--- config.mk ---
export PLATFORM = ihp-sg13g2
export DESIGN_NAME = ldpc_mux_scheduler_flat
export DESIGN_NICKNAME = d
export VERILOG_FILES = /design/src/rtl/ldpc_mux_scheduler_if.sv /design/src/rtl/ldpc_mux_scheduler.sv /design/src/flat_wrapper.sv
export SDC_FILE = /design/constraint.sdc
export NUM_CORES = 1
export LEC_CHECK = 0
export BUFFER_PORTS_ARGS = -buffer_cell sg13g2_buf_2
export CAP_MARGIN = 20
export CORE_AREA = 30 30 267 447
export CTS_CLUSTER_DIAMETER = 30
export DETAILED_ROUTE_END_ITERATION = 10
export DIE_AREA = 0 0 297 477
export GPL_ROUTABILITY_DRIVEN = 0
export PLACE_DENSITY = 0.55
export SYNTH_ARGS = -nofsm -noshare
export SYNTH_HDL_FRONTEND = slang
export SYNTH_SLANG_ARGS = --single-unit
--- constraint.sdc ---
create_clock -name i_clock -period 9.55 [get_ports i_clock]
set_input_delay 1.91 -clock i_clock [delete_from_list [all_inputs] [get_ports i_clock]]
set_output_delay 1.91 -clock i_clock [all_outputs]
set_load 0.01 [all_outputs]
--- src/rtl/ldpc_mux_scheduler_if.sv ---
`default_nettype none
// +--------------------------------------------------------------------------+
// | ldpc_mux_scheduler_if : descriptor / data / forest-side bus bundle        |
// | Rev 1.0                                                                  |
// +--------------------------------------------------------------------------+
interface ldpc_mux_scheduler_if #(
  parameter int WIDTH            = 8,
  parameter int NUM_RAMS         = 24,
  parameter int EXPANSION_FACTOR = 96
);
  localparam int OW = $clog2(EXPANSION_FACTOR);
  localparam int RW = $clog2(NUM_RAMS);

  logic [8*OW-1:0]    i_desc_shift;
  logic [8*RW-1:0]    i_desc_ram;
  logic [8*3-1:0]     i_desc_branch;
  logic               i_desc_valid;
  logic               o_desc_ready;
  logic [8*WIDTH-1:0] i_data;
  logic               i_data_valid;
  logic               o_data_ready;
  logic [8*WIDTH-1:0] o_data;
  logic [8*OW-1:0]    o_offset;
  logic [8*RW-1:0]    o_ram_addr;
  logic [8*3-1:0]     o_to_branch;
  logic               o_valid;
  logic               o_busy;
  logic               o_done;
  logic               o_desc_error;

  modport master (
    output i_desc_shift, i_desc_ram, i_desc_branch, i_desc_valid, i_data, i_data_valid,
    input  o_desc_ready, o_data_ready, o_data, o_offset, o_ram_addr, o_to_branch,
           o_valid, o_busy, o_done, o_desc_error
  );

  modport slave (
    input  i_desc_shift, i_desc_ram, i_desc_branch, i_desc_valid, i_data, i_data_valid,
    output o_desc_ready, o_data_ready, o_data, o_offset, o_ram_addr, o_to_branch,
           o_valid, o_busy, o_done, o_desc_error
  );
endinterface
`default_nettype wire

--- src/rtl/ldpc_mux_scheduler.sv ---
`default_nettype none
// +--------------------------------------------------------------------------+
// | ldpc_mux_scheduler : one-layer sequencer feeding the LDPC mux forest      |
// | Optional stats counters: LDPC_MUX_SCHEDULER_STATS_EN         Rev 1.0     |
// +--------------------------------------------------------------------------+
module ldpc_mux_scheduler #(
  parameter int WIDTH            = 8,
  parameter int NUM_RAMS         = 24,
  parameter int EXPANSION_FACTOR = 96
) (
  input  logic                i_clock,
  input  logic                i_reset,
  ldpc_mux_scheduler_if.slave bus
`ifdef LDPC_MUX_SCHEDULER_STATS_EN
  ,
  output logic [15:0]         o_layer_count,
  output logic [15:0]         o_stall_count
`endif
);
  localparam int OW = $clog2(EXPANSION_FACTOR);
  localparam int RW = $clog2(NUM_RAMS);
  localparam int c_LANES = 8;
  localparam logic [OW-1:0] c_ZM1 = OW'(EXPANSION_FACTOR - 1);

  localparam logic [1:0] S_IDLE = 2'd0;
  localparam logic [1:0] S_RUN  = 2'd1;
  localparam logic [1:0] S_DONE = 2'd2;

  logic [1:0]         r_state;
  logic [1:0]         w_next;
  logic [OW-1:0]      r_beat;
  logic [8*RW-1:0]    r_ram;
  logic [8*RW-1:0]    r_ram_addr;
  logic [8*3-1:0]     r_branch;
  logic [8*3-1:0]     r_to_branch;
  logic [8*WIDTH-1:0] r_data;
  logic               r_valid;
  logic               r_done;
  logic               r_err;
  logic [c_LANES-1:0] w_bad;
  logic               w_desc_acc;
  logic               w_load;
  logic               w_beat_acc;
  logic               w_last;
  logic               w_desc_ready;
  logic               w_data_ready;
  logic               w_busy;

  assign w_desc_acc = (r_state == S_IDLE) && bus.i_desc_valid;
  assign w_load     = w_desc_acc && (w_bad == '0);
  assign w_beat_acc = (r_state == S_RUN) && bus.i_data_valid;
  assign w_last     = w_beat_acc && (r_beat == c_ZM1);

  always_ff @(posedge i_clock or posedge i_reset) begin
    if (i_reset) r_state <= S_IDLE;
    else         r_state <= w_next;
  end

  always_comb begin
    w_next = r_state;
    case (r_state)
      S_IDLE:  if (w_load) w_next = S_RUN;
      S_RUN:   if (w_last) w_next = S_DONE;
      S_DONE:  w_next = S_IDLE;
      default: w_next = S_IDLE;
    endcase
  end

  always_comb begin
    w_desc_ready = 1'b0;
    w_data_ready = 1'b0;
    w_busy       = 1'b0;
    case (r_state)
      S_IDLE:  w_desc_ready = 1'b1;
      S_RUN: begin
        w_data_ready = 1'b1;
        w_busy       = 1'b1;
      end
      default: ;
    endcase
  end

  // Each lane walks (shift + beat) mod Z with a compare-and-wrap counter.
  for (genvar n = 0; n < c_LANES; n++) begin : g_lane
    logic [OW-1:0] w_shift;
    logic [OW-1:0] r_cnt;
    logic [OW-1:0] r_off;

    assign w_shift  = bus.i_desc_shift[n*OW +: OW];
    assign w_bad[n] = (w_shift > c_ZM1);

    always_ff @(posedge i_clock or posedge i_reset) begin
      if (i_reset) begin
        r_cnt <= '0;
        r_off <= '0;
      end else if (w_load) begin
        r_cnt <= w_shift;
      end else if (w_beat_acc) begin
        r_off <= r_cnt;
        r_cnt <= (r_cnt == c_ZM1) ? '0 : r_cnt + 1'b1;
      end
    end

    assign bus.o_offset[n*OW +: OW] = r_off;
  end

  always_ff @(posedge i_clock or posedge i_reset) begin
    if (i_reset) begin
      r_beat      <= '0;
      r_ram       <= '0;
      r_branch    <= '0;
      r_data      <= '0;
      r_ram_addr  <= '0;
      r_to_branch <= '0;
      r_valid     <= 1'b0;
      r_done      <= 1'b0;
      r_err       <= 1'b0;
    end else begin
      r_valid <= w_beat_acc;
      r_done  <= (r_state == S_DONE);
      r_err   <= w_desc_acc && (w_bad != '0);
      if (w_load) begin
        r_beat   <= '0;
        r_ram    <= bus.i_desc_ram;
        r_branch <= bus.i_desc_branch;
      end else if (w_beat_acc) begin
        r_beat      <= r_beat + 1'b1;
        r_data      <= bus.i_data;
        r_ram_addr  <= r_ram;
        r_to_branch <= r_branch;
      end
    end
  end

  assign bus.o_desc_ready = w_desc_ready;
  assign bus.o_data_ready = w_data_ready;
  assign bus.o_busy       = w_busy;
  assign bus.o_data       = r_data;
  assign bus.o_ram_addr   = r_ram_addr;
  assign bus.o_to_branch  = r_to_branch;
  assign bus.o_valid      = r_valid;
  assign bus.o_done       = r_done;
  assign bus.o_desc_error = r_err;

`ifdef LDPC_MUX_SCHEDULER_STATS_EN
  logic [15:0] r_layer_count;
  logic [15:0] r_stall_count;

  always_ff @(posedge i_clock or posedge i_reset) begin
    if (i_reset) begin
      r_layer_count <= '0;
      r_stall_count <= '0;
    end else begin
      if (r_done && (r_layer_count != 16'hFFFF))
        r_layer_count <= r_layer_count + 1'b1;
      if ((r_state == S_RUN) && !bus.i_data_valid && (r_stall_count != 16'hFFFF))
        r_stall_count <= r_stall_count + 1'b1;
    end
  end

  assign o_layer_count = r_layer_count;
  assign o_stall_count = r_stall_count;
`endif
endmodule
`default_nettype wire
--- src/flat_wrapper.sv ---
// flat-port wrapper written by rule: the top's interface ports become plain ports
module ldpc_mux_scheduler_flat 
#(
  parameter int WIDTH            = 8,
  parameter int NUM_RAMS         = 24,
  parameter int EXPANSION_FACTOR = 96
)
  (i_clock, i_reset, bus_i_desc_shift, bus_i_desc_ram, bus_i_desc_branch, bus_i_desc_valid, bus_i_data, bus_i_data_valid, bus_o_desc_ready, bus_o_data_ready, bus_o_data, bus_o_offset, bus_o_ram_addr, bus_o_to_branch, bus_o_valid, bus_o_busy, bus_o_done, bus_o_desc_error);
  ldpc_mux_scheduler_if #(.WIDTH(WIDTH), .NUM_RAMS(NUM_RAMS), .EXPANSION_FACTOR(EXPANSION_FACTOR)) bus_i ();
  input  logic i_clock;
  input  logic i_reset;
  input wire logic [$bits(bus_i.i_desc_shift)-1:0] bus_i_desc_shift;
  input wire logic [$bits(bus_i.i_desc_ram)-1:0] bus_i_desc_ram;
  input wire logic [$bits(bus_i.i_desc_branch)-1:0] bus_i_desc_branch;
  input wire logic [$bits(bus_i.i_desc_valid)-1:0] bus_i_desc_valid;
  input wire logic [$bits(bus_i.i_data)-1:0] bus_i_data;
  input wire logic [$bits(bus_i.i_data_valid)-1:0] bus_i_data_valid;
  output wire logic [$bits(bus_i.o_desc_ready)-1:0] bus_o_desc_ready;
  output wire logic [$bits(bus_i.o_data_ready)-1:0] bus_o_data_ready;
  output wire logic [$bits(bus_i.o_data)-1:0] bus_o_data;
  output wire logic [$bits(bus_i.o_offset)-1:0] bus_o_offset;
  output wire logic [$bits(bus_i.o_ram_addr)-1:0] bus_o_ram_addr;
  output wire logic [$bits(bus_i.o_to_branch)-1:0] bus_o_to_branch;
  output wire logic [$bits(bus_i.o_valid)-1:0] bus_o_valid;
  output wire logic [$bits(bus_i.o_busy)-1:0] bus_o_busy;
  output wire logic [$bits(bus_i.o_done)-1:0] bus_o_done;
  output wire logic [$bits(bus_i.o_desc_error)-1:0] bus_o_desc_error;
  assign bus_i.i_desc_shift = bus_i_desc_shift;
  assign bus_i.i_desc_ram = bus_i_desc_ram;
  assign bus_i.i_desc_branch = bus_i_desc_branch;
  assign bus_i.i_desc_valid = bus_i_desc_valid;
  assign bus_i.i_data = bus_i_data;
  assign bus_i.i_data_valid = bus_i_data_valid;
  assign bus_o_desc_ready = bus_i.o_desc_ready;
  assign bus_o_data_ready = bus_i.o_data_ready;
  assign bus_o_data = bus_i.o_data;
  assign bus_o_offset = bus_i.o_offset;
  assign bus_o_ram_addr = bus_i.o_ram_addr;
  assign bus_o_to_branch = bus_i.o_to_branch;
  assign bus_o_valid = bus_i.o_valid;
  assign bus_o_busy = bus_i.o_busy;
  assign bus_o_done = bus_i.o_done;
  assign bus_o_desc_error = bus_i.o_desc_error;
  ldpc_mux_scheduler #(.WIDTH(WIDTH), .NUM_RAMS(NUM_RAMS), .EXPANSION_FACTOR(EXPANSION_FACTOR)) u_core (.i_clock(i_clock), .i_reset(i_reset), .bus(bus_i));
endmodule
==> results.sh, run 1 <==
export IMPL_status="complete, but fails checks"
export IMPL_violations="fanout limit"
export IMPL_gr_total_overflow=0
export IMPL_arrival_ns=4.10
export IMPL_clock_sinks=316
export IMPL_rows=110
export IMPL_nWellTaps=0
export IMPL_core_area_sq_mm=0.0984
export IMPL_synth_comb_area_leader="multiplexers"
export IMPL_fin_worst_skew_ns=0.0197
export IMPL_initial_utilization=0.247
export IMPL_yosys_area_share_simple=0.0889
export IMPL_hold_buffers=0
export IMPL_area_growth_pct=37.0
export IMPL_port_buffers=377
export IMPL_rsz0062_at_grt="no"
export IMPL_path_buf_inv=9
export IMPL_crit_type="in2reg"
export IMPL_vdd_drop_max_mv=1.27
export IMPL_cts_setup_buffers=0
export IMPL_setup_viol=0
export IMPL_tightest_slew_ns=0.441
export IMPL_drv_slew=0
export IMPL_cts_buffers=87
export IMPL_vias=9694
export IMPL_drtAntennaViolNets=0
export IMPL_synth_mux_area_frac=0.171
export IMPL_min_period_ns=3.90
export IMPL_path_clk_slew_ns=0.02
export IMPL_place_inst=1455
export IMPL_cts_root_buffer="buf_16"
export IMPL_die_width_um=297
export IMPL_fin_cells=1603
export IMPL_design_area_sq_mm=0.0333
export IMPL_synth_compound_area_frac=0.0511
export IMPL_synth_top_area_frac=0.638
export IMPL_htree_levels=4
export IMPL_wl_per_cell_um=39.9
export IMPL_cts_tree="built"
export IMPL_maxSlewHeadroom=0.824
export IMPL_p_leak_nw=4360
export IMPL_critPathTopFamily="buffers and inverters"
export IMPL_dpl_cell_area_sq_mm=0.0279
export IMPL_ys_seq_elements=316
export IMPL_io_pins=378
export IMPL_crit_top_cell="buf_1"
export IMPL_seq_area_frac_synth=0.638
export IMPL_cpPeakStageDelay_ns=0.26
export IMPL_fmax_ghz=0.257
export IMPL_layout_nets=1732
export IMPL_slowest_stage="buf_1"
export IMPL_grt_pass1_wl_um=90600
export IMPL_cts_resized=0
export IMPL_drv_cap=0
export IMPL_totalWireLength_um=64000
export IMPL_netlist_area_sq_mm=0.0243
export IMPL_grt_max_degree=17
export IMPL_die_y_um=477
export IMPL_antenna_found_initial=0
export IMPL_setup_tns_ns=0
export IMPL_synth_largest_area_cell="dfrbpq_1"
export IMPL_timing_critical_path_fanout_max=8
export IMPL_post_route_util=0.338
export IMPL_layout_drive_gt1_share=0.327
export IMPL_n_fill_cell=6145
export IMPL_grt_pass1_vias=10480
export IMPL_final_common_cell="buf_2"
export IMPL_clock_latency_ns=0.33
export IMPL_power_density_mw_per_mm2=153
export IMPL_synthCells=1011
export IMPL_cp_start_kind="input port"
export IMPL_final_cell_mix="377 x buf_2, 316 x dfrbpq_1, 229 x mux2_1"
export IMPL_hp_class="reg2reg"
export IMPL_path_cells="buf_2, nand3b_1, buf_1, buf_1, buf_1, buf_1, buf_1, buf_1, buf_1, buf_1, mux2_1"
export IMPL_synth_distinct_cells=32
export IMPL_whs_ns=0.281
export IMPL_routed_via_density=6.05
export IMPL_dieArea_sq_mm=0.142
export IMPL_synth_xor_xnor_area_share=0.0114
export IMPL_clock_path_buffers=3
export IMPL_num_antenna_cells=0
export IMPL_end_kind="register"
export IMPL_postSynthAreaPerCell_sq_um=24.0
export IMPL_syn_num_nets=1199
export IMPL_first_pass_iters=4
export IMPL_track_usage=0.0585
export IMPL_finalHoldViolations=0
export IMPL_dp_hpwl_um=51500
export IMPL_crit_required_ns=9.75
export IMPL_dr_first_iter_drc_count=519
export IMPL_yosysWarningCount=1
export IMPL_fanout_violations=1
export IMPL_fin_crit_sh=0.408
export IMPL_drc=0
export IMPL_synth_ff_type="dfrbpq_1"
export IMPL_synth_area_leaders="dfrbpq_1 64%, mux2_1 17%, o21ai_1 2.9%"
==> report_power, final <==
group,switching (mW),internal (mW)
Combinational,0.266,0.254
Clock,0.600,1.74
Sequential,0.122,2.12
==> worst reg2reg max path, stage by stage (launching register included) <==
cell	delay, ns
dfrbpq_1	0.21
nand3b_1	0.16
buf_1	0.21
buf_1	0.21
buf_1	0.24
buf_1	0.27
buf_1	0.20
buf_1	0.21
buf_1	0.21
buf_1	0.26
mux2_1	0.21
==> final timing paths <==
check / start / to / slack [ns] / depth (start not counted)
max: bus_i_data_valid / u_core.bus.o_ram_addr[14] / 5.65 / 11
min: u_core.g_lane[4].r_off[0] / u_core.g_lane[4].r_off[0] / 0.28 / 2
max reg2reg: u_core.r_state[1] / u_core.bus.o_ram_addr[14] / 7.05 / 10
min reg2reg: u_core.g_lane[4].r_off[0] / u_core.g_lane[4].r_off[0] / 0.28 / 2
max in group asynchronous: i_reset / u_core.g_lane[0].r_cnt[4] / 6.33 / 7
min in group asynchronous: i_reset / u_core.bus.o_to_branch[0] / 1.97 / 2
==> metrics by stage <==
stage	setup WS [ns]	total power, mW
after floorplan	2.11	2.55
after global placement	5.38	2.77
after detailed placement	5.28	2.78
after CTS	5.69	5.14
after global routing	5.52	5.27
final	5.65	5.10
==> flip-flops by register name (all words and copies together) (netlist names) <==
name,flops
u_core.r_ram,40
u_core.bus.o_done,1
u_core.bus.o_to_branch,24
u_core.bus.o_data,64
u_core.bus.o_ram_addr,40
u_core.r_state,2
u_core.g_lane.r_off,56
u_core.r_beat,7
u_core.g_lane.r_cnt,56
u_core.r_branch,24
u_core.bus.o_valid,1
u_core.bus.o_desc_error,1
==> cells in the mapped netlist, drive strengths merged, types with 15 or more instances <==
cell	number
a22oi	27
nand2	44
nor4	15
and3	32
nand3	22
inv	35
xnor2	17
dfrbpq	316
nor2	33
buf	65
nor3	15
mux2	229
o21ai	78
==> cell type report <==
class / instances / area (sq um) / share of cell area
inverters: 35 / 192 / 0.00578
flip-flops and latches: 316 / 15500 / 0.466
clock buffers: 122 / 5190 / 0.156
repair buffers: 509 / 4380 / 0.132
multi-input cells: 595 / 7830 / 0.235
clock inverters: 26 / 189 / 0.00567
==> routing by layer <==
layer,track usage,wire length [um],up-vias
Metal5,0,0,-
Metal1,-,-,4979
Metal3,0.0930,28500,158
Metal2,0.146,34400,4557
Metal4,0.000208,1010,0
==> cells by family after synthesis <==
kind of cell / Yosys count
compound gates: 124
xor+xnor: 19
simple gates: 223
flops: 316
buf+inv: 100
mux: 229
Power figures use the tool's default switching activity.
==> run 2: changes to the inputs <==
Clock period 9.55 ns to 3.7 ns, I/O delays scaled along.
==> run 2 against run 1 <==
- the flow still finishes with violations (fanout limit)
- clock skew decreased by 0.012 ns
- non-clock buffer count increased by 7
- global-route usage increased by 0.13 points
- die area unchanged
- count of clock-buffer cells in the layout decreased by 8
- critical path depth decreased by 3
- hold slack got worse by 0.0018 ns
- sequential share of layout area increased by 0.24 points
- clock power increased by 150%
- wire length increased by 2.1%
- critical endpoint is now u_core.bus.o_ram_addr[5]
- largest cell class unchanged
==> results.sh, run 2 (synthesized netlist as in run 1, its figures left out) <==
export IMPL_port_buffers=377
export IMPL_route_metal3_wl_um=28300
export IMPL_largest_reg_flops=64
export IMPL_p_switching_mw=2.52
export IMPL_wl_per_cell_um=40.6
export IMPL_crit_top_cell="buf_1"
export IMPL_fanout_violations=1
export IMPL_routed_via_density=6.01
export IMPL_fmax_ghz=0.464
export IMPL_place_inst=1462
export IMPL_drc=0
export IMPL_p_comb_frac=0.105
export IMPL_p_leak_nw=4360
export IMPL_clock_path_buffers=3
export IMPL_grt_pass1_vias=10452
export IMPL_timing_rr_end="u_core.bus.o_ram_addr[5]"
export IMPL_dr_first_iter_drc_count=527
export IMPL_gr_total_overflow=0
export IMPL_rows=110
export IMPL_grt_pass1_wl_um=92300
export IMPL_fin_crit_sh=0.583
export IMPL_vias=9678
export IMPL_antenna_found_initial=0
export IMPL_layout_nets=1738
export IMPL_setup_viol=0
export IMPL_wl_metal2_um=35800
export IMPL_reg2reg_depth=7
export IMPL_final_cell_mix="382 x buf_2, 316 x dfrbpq_1, 229 x mux2_1"
export IMPL_path_cells="buf_2, nand3b_1, buf_1, buf_1, buf_1, buf_1, buf_1, mux2_1"
export IMPL_dp_hpwl_um=53300
export IMPL_rsz0062_at_grt="no"
export IMPL_dieArea_sq_mm=0.142
export IMPL_critPathTopFamily="buffers and inverters"
export IMPL_min_period_ns=2.16
export IMPL_reg2reg_slack_ns=1.78
export IMPL_totalWireLength_um=65300
export IMPL_cp_start_kind="input port"
export IMPL_tightest_slew_ns=0.352
export IMPL_drv_slew=0
export IMPL_die_y_um=477
export IMPL_hold_buffers=0
export IMPL_min_from="u_core.g_lane[1].r_off[3]"
export IMPL_path_buf_inv=6
export IMPL_drv_cap=0
export IMPL_power_share_switching=0.196
export IMPL_crit_required_ns=3.90
export IMPL_violations="fanout limit"
export IMPL_maxSlewHeadroom=0.859
export IMPL_clock_latency_ns=0.33
export IMPL_core_area_sq_mm=0.0984
export IMPL_drtAntennaViolNets=0
export IMPL_track_usage=0.0598
export IMPL_nWellTaps=0
export IMPL_clock_sinks=316
export IMPL_hp_class="reg2reg"
export IMPL_slowest_stage="buf_1"
export IMPL_cts_buffers=86
export IMPL_num_antenna_cells=0
export IMPL_metal4_length_um=1210
export IMPL_initial_utilization=0.247
export IMPL_timing_critical_path_fanout_max=8
export IMPL_first_pass_iters=4
export IMPL_layout_drive_gt1_share=0.328
export IMPL_fin_cells=1610
export IMPL_p_seq_frac=0.448
export IMPL_area_growth_pct=36.3
export IMPL_path_clk_slew_ns=0.02
export IMPL_total_power_mw=12.9
export IMPL_final_common_cell="buf_2"
export IMPL_fin_worst_skew_ns=0.00806
export IMPL_arrival_ns=2.36
export IMPL_cts_setup_buffers=0
export IMPL_p_int_mw=10.4
export IMPL_vdd_drop_max_mv=4.60
export IMPL_io_pins=378
export IMPL_cts_resized=0
export IMPL_grt_max_degree=17
export IMPL_cts_root_buffer="buf_16"
export IMPL_clkPwrFrac=0.447
export IMPL_cts_tree="built"
export IMPL_top_layer="Metal5"
export IMPL_die_width_um=297
export IMPL_post_route_util=0.336
export IMPL_crit_type="in2reg"
export IMPL_worstHoldPathCells=2
export IMPL_cpPeakStageDelay_ns=0.26
export IMPL_reg2reg_from="u_core.r_state[1]"
export IMPL_finalHoldViolations=0
export IMPL_status="complete, but fails checks"
export IMPL_power_density_mw_per_mm2=390
export IMPL_htree_levels=4
export IMPL_whs_endpoint="u_core.g_lane[1].r_off[3]"
export IMPL_end_kind="register"
export IMPL_setup_tns_ns=0
[run 2: cell count changes in the layout (fill, tap and decap cells not counted)]
cell,previous run,this run
buf_16,106,101
inv_1,44,45
buf_1,132,134
inv_4,5,8
buf_8,16,13
inv_2,12,16
buf_2,377,382
[run 2: final cells by class]
cell class                      count  area, sq um
Fill cell                        6162        65300
Clock inverter                     34          254
Sequential cell                   316        15500
Inverter                           35          194
Timing Repair Buffer              516         4440
Clock buffer                      114         4890
Multi-Input combinational cell    595         7830
[run 2: metrics by stage]
step	setup slack, ns	hold WS [ns]	cell area [sq um]
2_1_floorplan	0.0628	0.264	24300
3_3_place_gp	1.22	0.272	27900
3_5_place_dp	1.14	0.275	27900
4_1_cts	1.55	0.280	33100
5_1_grt	1.45	0.298	33100
6_report	1.54	0.279	33100
[run 2: per-layer routing]
layer | global-route usage | up-vias
Metal3 | 0.0926 | 141
Metal4 | 0.000565 | 2
Metal5 | 0 | -
Metal1 | - | 5007
Metal2 | 0.152 | 4528
[run 2: worst max path at each step]
stage | startpoint | slack (ns) | cells after the start | endpoint
after CTS | bus_i_desc_shift[33] | 1.55 | 8 | u_core.r_branch[8]
after detailed placement | bus_i_desc_shift[33] | 1.14 | 8 | u_core.r_branch[4]
final | bus_i_data_valid | 1.54 | 8 | u_core.bus.o_ram_addr[5]
after global placement | bus_i_desc_shift[33] | 1.22 | 8 | u_core.r_branch[2]
after floorplan | i_reset | 0.06 | 1 | u_core.bus.o_data[0]
after global routing | bus_i_desc_shift[33] | 1.45 | 8 | u_core.r_branch[4]
[run 2: power by group through the flow]
stage | clock network [mW] | logic [mW] | registers, mW
2_1_floorplan | 0 | 0.737 | 5.81
3_3_place_gp | 0 | 1.35 | 5.80
3_5_place_dp | 0 | 1.38 | 5.81
4_1_cts | 5.82 | 1.39 | 5.78
5_1_grt | 5.99 | 1.51 | 5.84
6_report | 5.77 | 1.35 | 5.78
[run 2: worst min-delay path, stage by stage (launching register included)]
cell,delay [ns]
dfrbpq_1,0.17
nand2_1,0.04
o21ai_1,0.04
==> run 3: changes to the inputs <==
Clock period 3.7 ns to 2.11 ns, I/O delays scaled along.
==> run 3 against run 2 <==
- the run still ends with fanout limit unresolved
- final area is 1.0% higher
- clock power grew 77%
- hold slack lost 0.0022 ns
- final cell count up 1.2%
- die area did not move
- first-iteration DRC count is 27% lower
- power up 76%
- combinational power is 76% higher
==> results.sh, run 3 (synthesized netlist as in run 1, its figures left out) <==
export IMPL_status="complete, but fails checks"
export IMPL_violations="fanout limit"
export IMPL_routed_via_density=5.97
export IMPL_clock_path_buffers=3
export IMPL_vdd_drop_max_mv=10.3
export IMPL_crit_top_cell="buf_2"
export IMPL_timing_rr_end="u_core.g_lane[4].r_cnt[5]"
export IMPL_dr_first_iter_drc_count=387
export IMPL_reg2reg_from="u_core.r_state[0]"
export IMPL_cts_root_buffer="buf_16"
export IMPL_clock_sinks=316
export IMPL_min_from="bus_i_desc_branch[11]"
export IMPL_reg2reg_slack_ns=0.60
export IMPL_vias=9722
export IMPL_tightest_slew_ns=0.367
export IMPL_fmax_ghz=0.651
export IMPL_nWellTaps=0
export IMPL_p_switching_mw=4.42
export IMPL_die_width_um=297
export IMPL_cp_start_kind="input port"
export IMPL_drtAntennaViolNets=0
export IMPL_layout_drive_gt1_share=0.337
export IMPL_port_buffers=377
export IMPL_grt_pass1_vias=10626
export IMPL_power_share_switching=0.195
export IMPL_rows=110
export IMPL_whs_ns=0.277
export IMPL_core_area_sq_mm=0.0984
export IMPL_largest_reg_flops=64
export IMPL_htree_levels=4
export IMPL_worstHoldPathCells=2
export IMPL_io_pins=378
export IMPL_hold_buffers=0
export IMPL_path_clk_slew_ns=0.02
export IMPL_wl_per_cell_um=39.4
export IMPL_antenna_found_initial=0
export IMPL_register_area_sq_mm=0.0155
export IMPL_crit_required_ns=2.32
export IMPL_dieArea_sq_mm=0.142
export IMPL_setup_tns_ns=0
export IMPL_initial_utilization=0.247
export IMPL_crit_type="in2reg"
export IMPL_whs_endpoint="u_core.r_branch[11]"
export IMPL_n_fill_cell=6133
export IMPL_fanout_violations=2
export IMPL_reg2reg_depth=6
export IMPL_min_period_ns=1.54
export IMPL_setup_viol=0
export IMPL_fin_crit_sh=0.728
export IMPL_timing_critical_path_fanout_max=8
export IMPL_power_density_mw_per_mm2=679
export IMPL_p_leak_nw=4350
export IMPL_clkPwrFrac=0.449
export IMPL_final_cell_mix="387 x buf_2, 316 x dfrbpq_1, 229 x mux2_1"
export IMPL_arrival_ns=1.74
export IMPL_grt_pass1_wl_um=91000
export IMPL_hp_class="in2reg"
export IMPL_p_comb_frac=0.105
export IMPL_multiInputGateArea_sq_mm=0.00783
export IMPL_clock_latency_ns=0.33
export IMPL_area_growth_pct=37.6
export IMPL_slowest_stage="and4_1"
export IMPL_first_pass_iters=4
export IMPL_drc=0
export IMPL_path_cells="buf_2, a22oi_1, and4_1, nand2_2, buf_8, buf_2, mux2_1"
export IMPL_final_common_cell="buf_2"
export IMPL_p_seq_frac=0.446
export IMPL_cts_setup_buffers=0
export IMPL_die_y_um=477
export IMPL_rsz0062_at_grt="no"
export IMPL_p_int_mw=18.3
export IMPL_layout_nets=1757
export IMPL_totalWireLength_um=64100
export IMPL_end_kind="register"
export IMPL_dp_hpwl_um=52300
export IMPL_maxSlewHeadroom=0.854
export IMPL_track_usage=0.0585
export IMPL_cpPeakStageDelay_ns=0.32
export IMPL_fin_worst_skew_ns=0.0161
export IMPL_grt_max_degree=17
export IMPL_gr_total_overflow=0
export IMPL_drv_slew=0
export IMPL_total_power_mw=22.7
export IMPL_finalHoldViolations=0
export IMPL_drv_cap=0
export IMPL_cts_tree="built"
export IMPL_cts_buffers=86
export IMPL_cts_resized=0
-- run 3: metal layers --
metal / track usage / routed length (um) / share of wire
Metal2: 0.147 / 35200 / 0.55
Metal3: 0.0921 / 28200 / 0.44
Metal4: 0 / 697 / 0.011
Metal5: 0 / 0 / 0
-- run 3: how the worst max path moves through the flow --
| stage | cells past startpoint | endpoint | from |
|---|---|---|---|
| after floorplan | 1 | u_core.bus.o_data[0] | i_reset |
| after global placement | 7 | u_core.r_ram[13] | bus_i_desc_shift[33] |
| after detailed placement | 7 | u_core.r_ram[9] | bus_i_desc_shift[33] |
| after CTS | 6 | u_core.r_ram[9] | u_core.r_state[0] |
| after global routing | 7 | u_core.g_lane[6].r_cnt[6] | u_core.r_state[0] |
| final | 7 | u_core.r_ram[9] | bus_i_desc_shift[33] |
-- run 3: worst max-delay path, delay by kind of cell --
family | cells | cell delay, ns
compound gates | 1 | 0.21
simple gates | 2 | 0.58
buf+inv | 3 | 0.36
mux | 1 | 0.16
-- run 3: cell type report --
| type | instances | area share |
|---|---|---|
| multi-input cells | 595 | 0.234 |
| clock inverters | 30 | 0.00722 |
| flip-flops and latches | 316 | 0.463 |
| clock buffers | 117 | 0.148 |
| repair buffers | 535 | 0.141 |
| diodes | 1 | 0.000163 |
| inverters | 35 | 0.00592 |
-- run 3: metrics by stage --
stage	cell area (sq um)	std cells	utilization	worst slack, ns
global route	33400	1628	0.340	0.348
CTS	33400	1628	0.340	0.481
global placement	28200	1481	0.287	0.173
detailed placement	28200	1481	0.287	0.153
finish	33400	1629	0.340	0.573
floorplan	24300	1011	-	0.104
-- run 3: power groups by stage --
stage / Sequential, mW / Clock [mW] / Combinational [mW]
6_report: 10.1 / 10.2 / 2.37
5_1_grt: 10.2 / 10.5 / 2.65
4_1_cts: 10.1 / 10.3 / 2.44
3_5_place_dp: 10.2 / 0 / 2.42
3_3_place_gp: 10.2 / 0 / 2.39
2_1_floorplan: 10.1 / 0 / 1.29
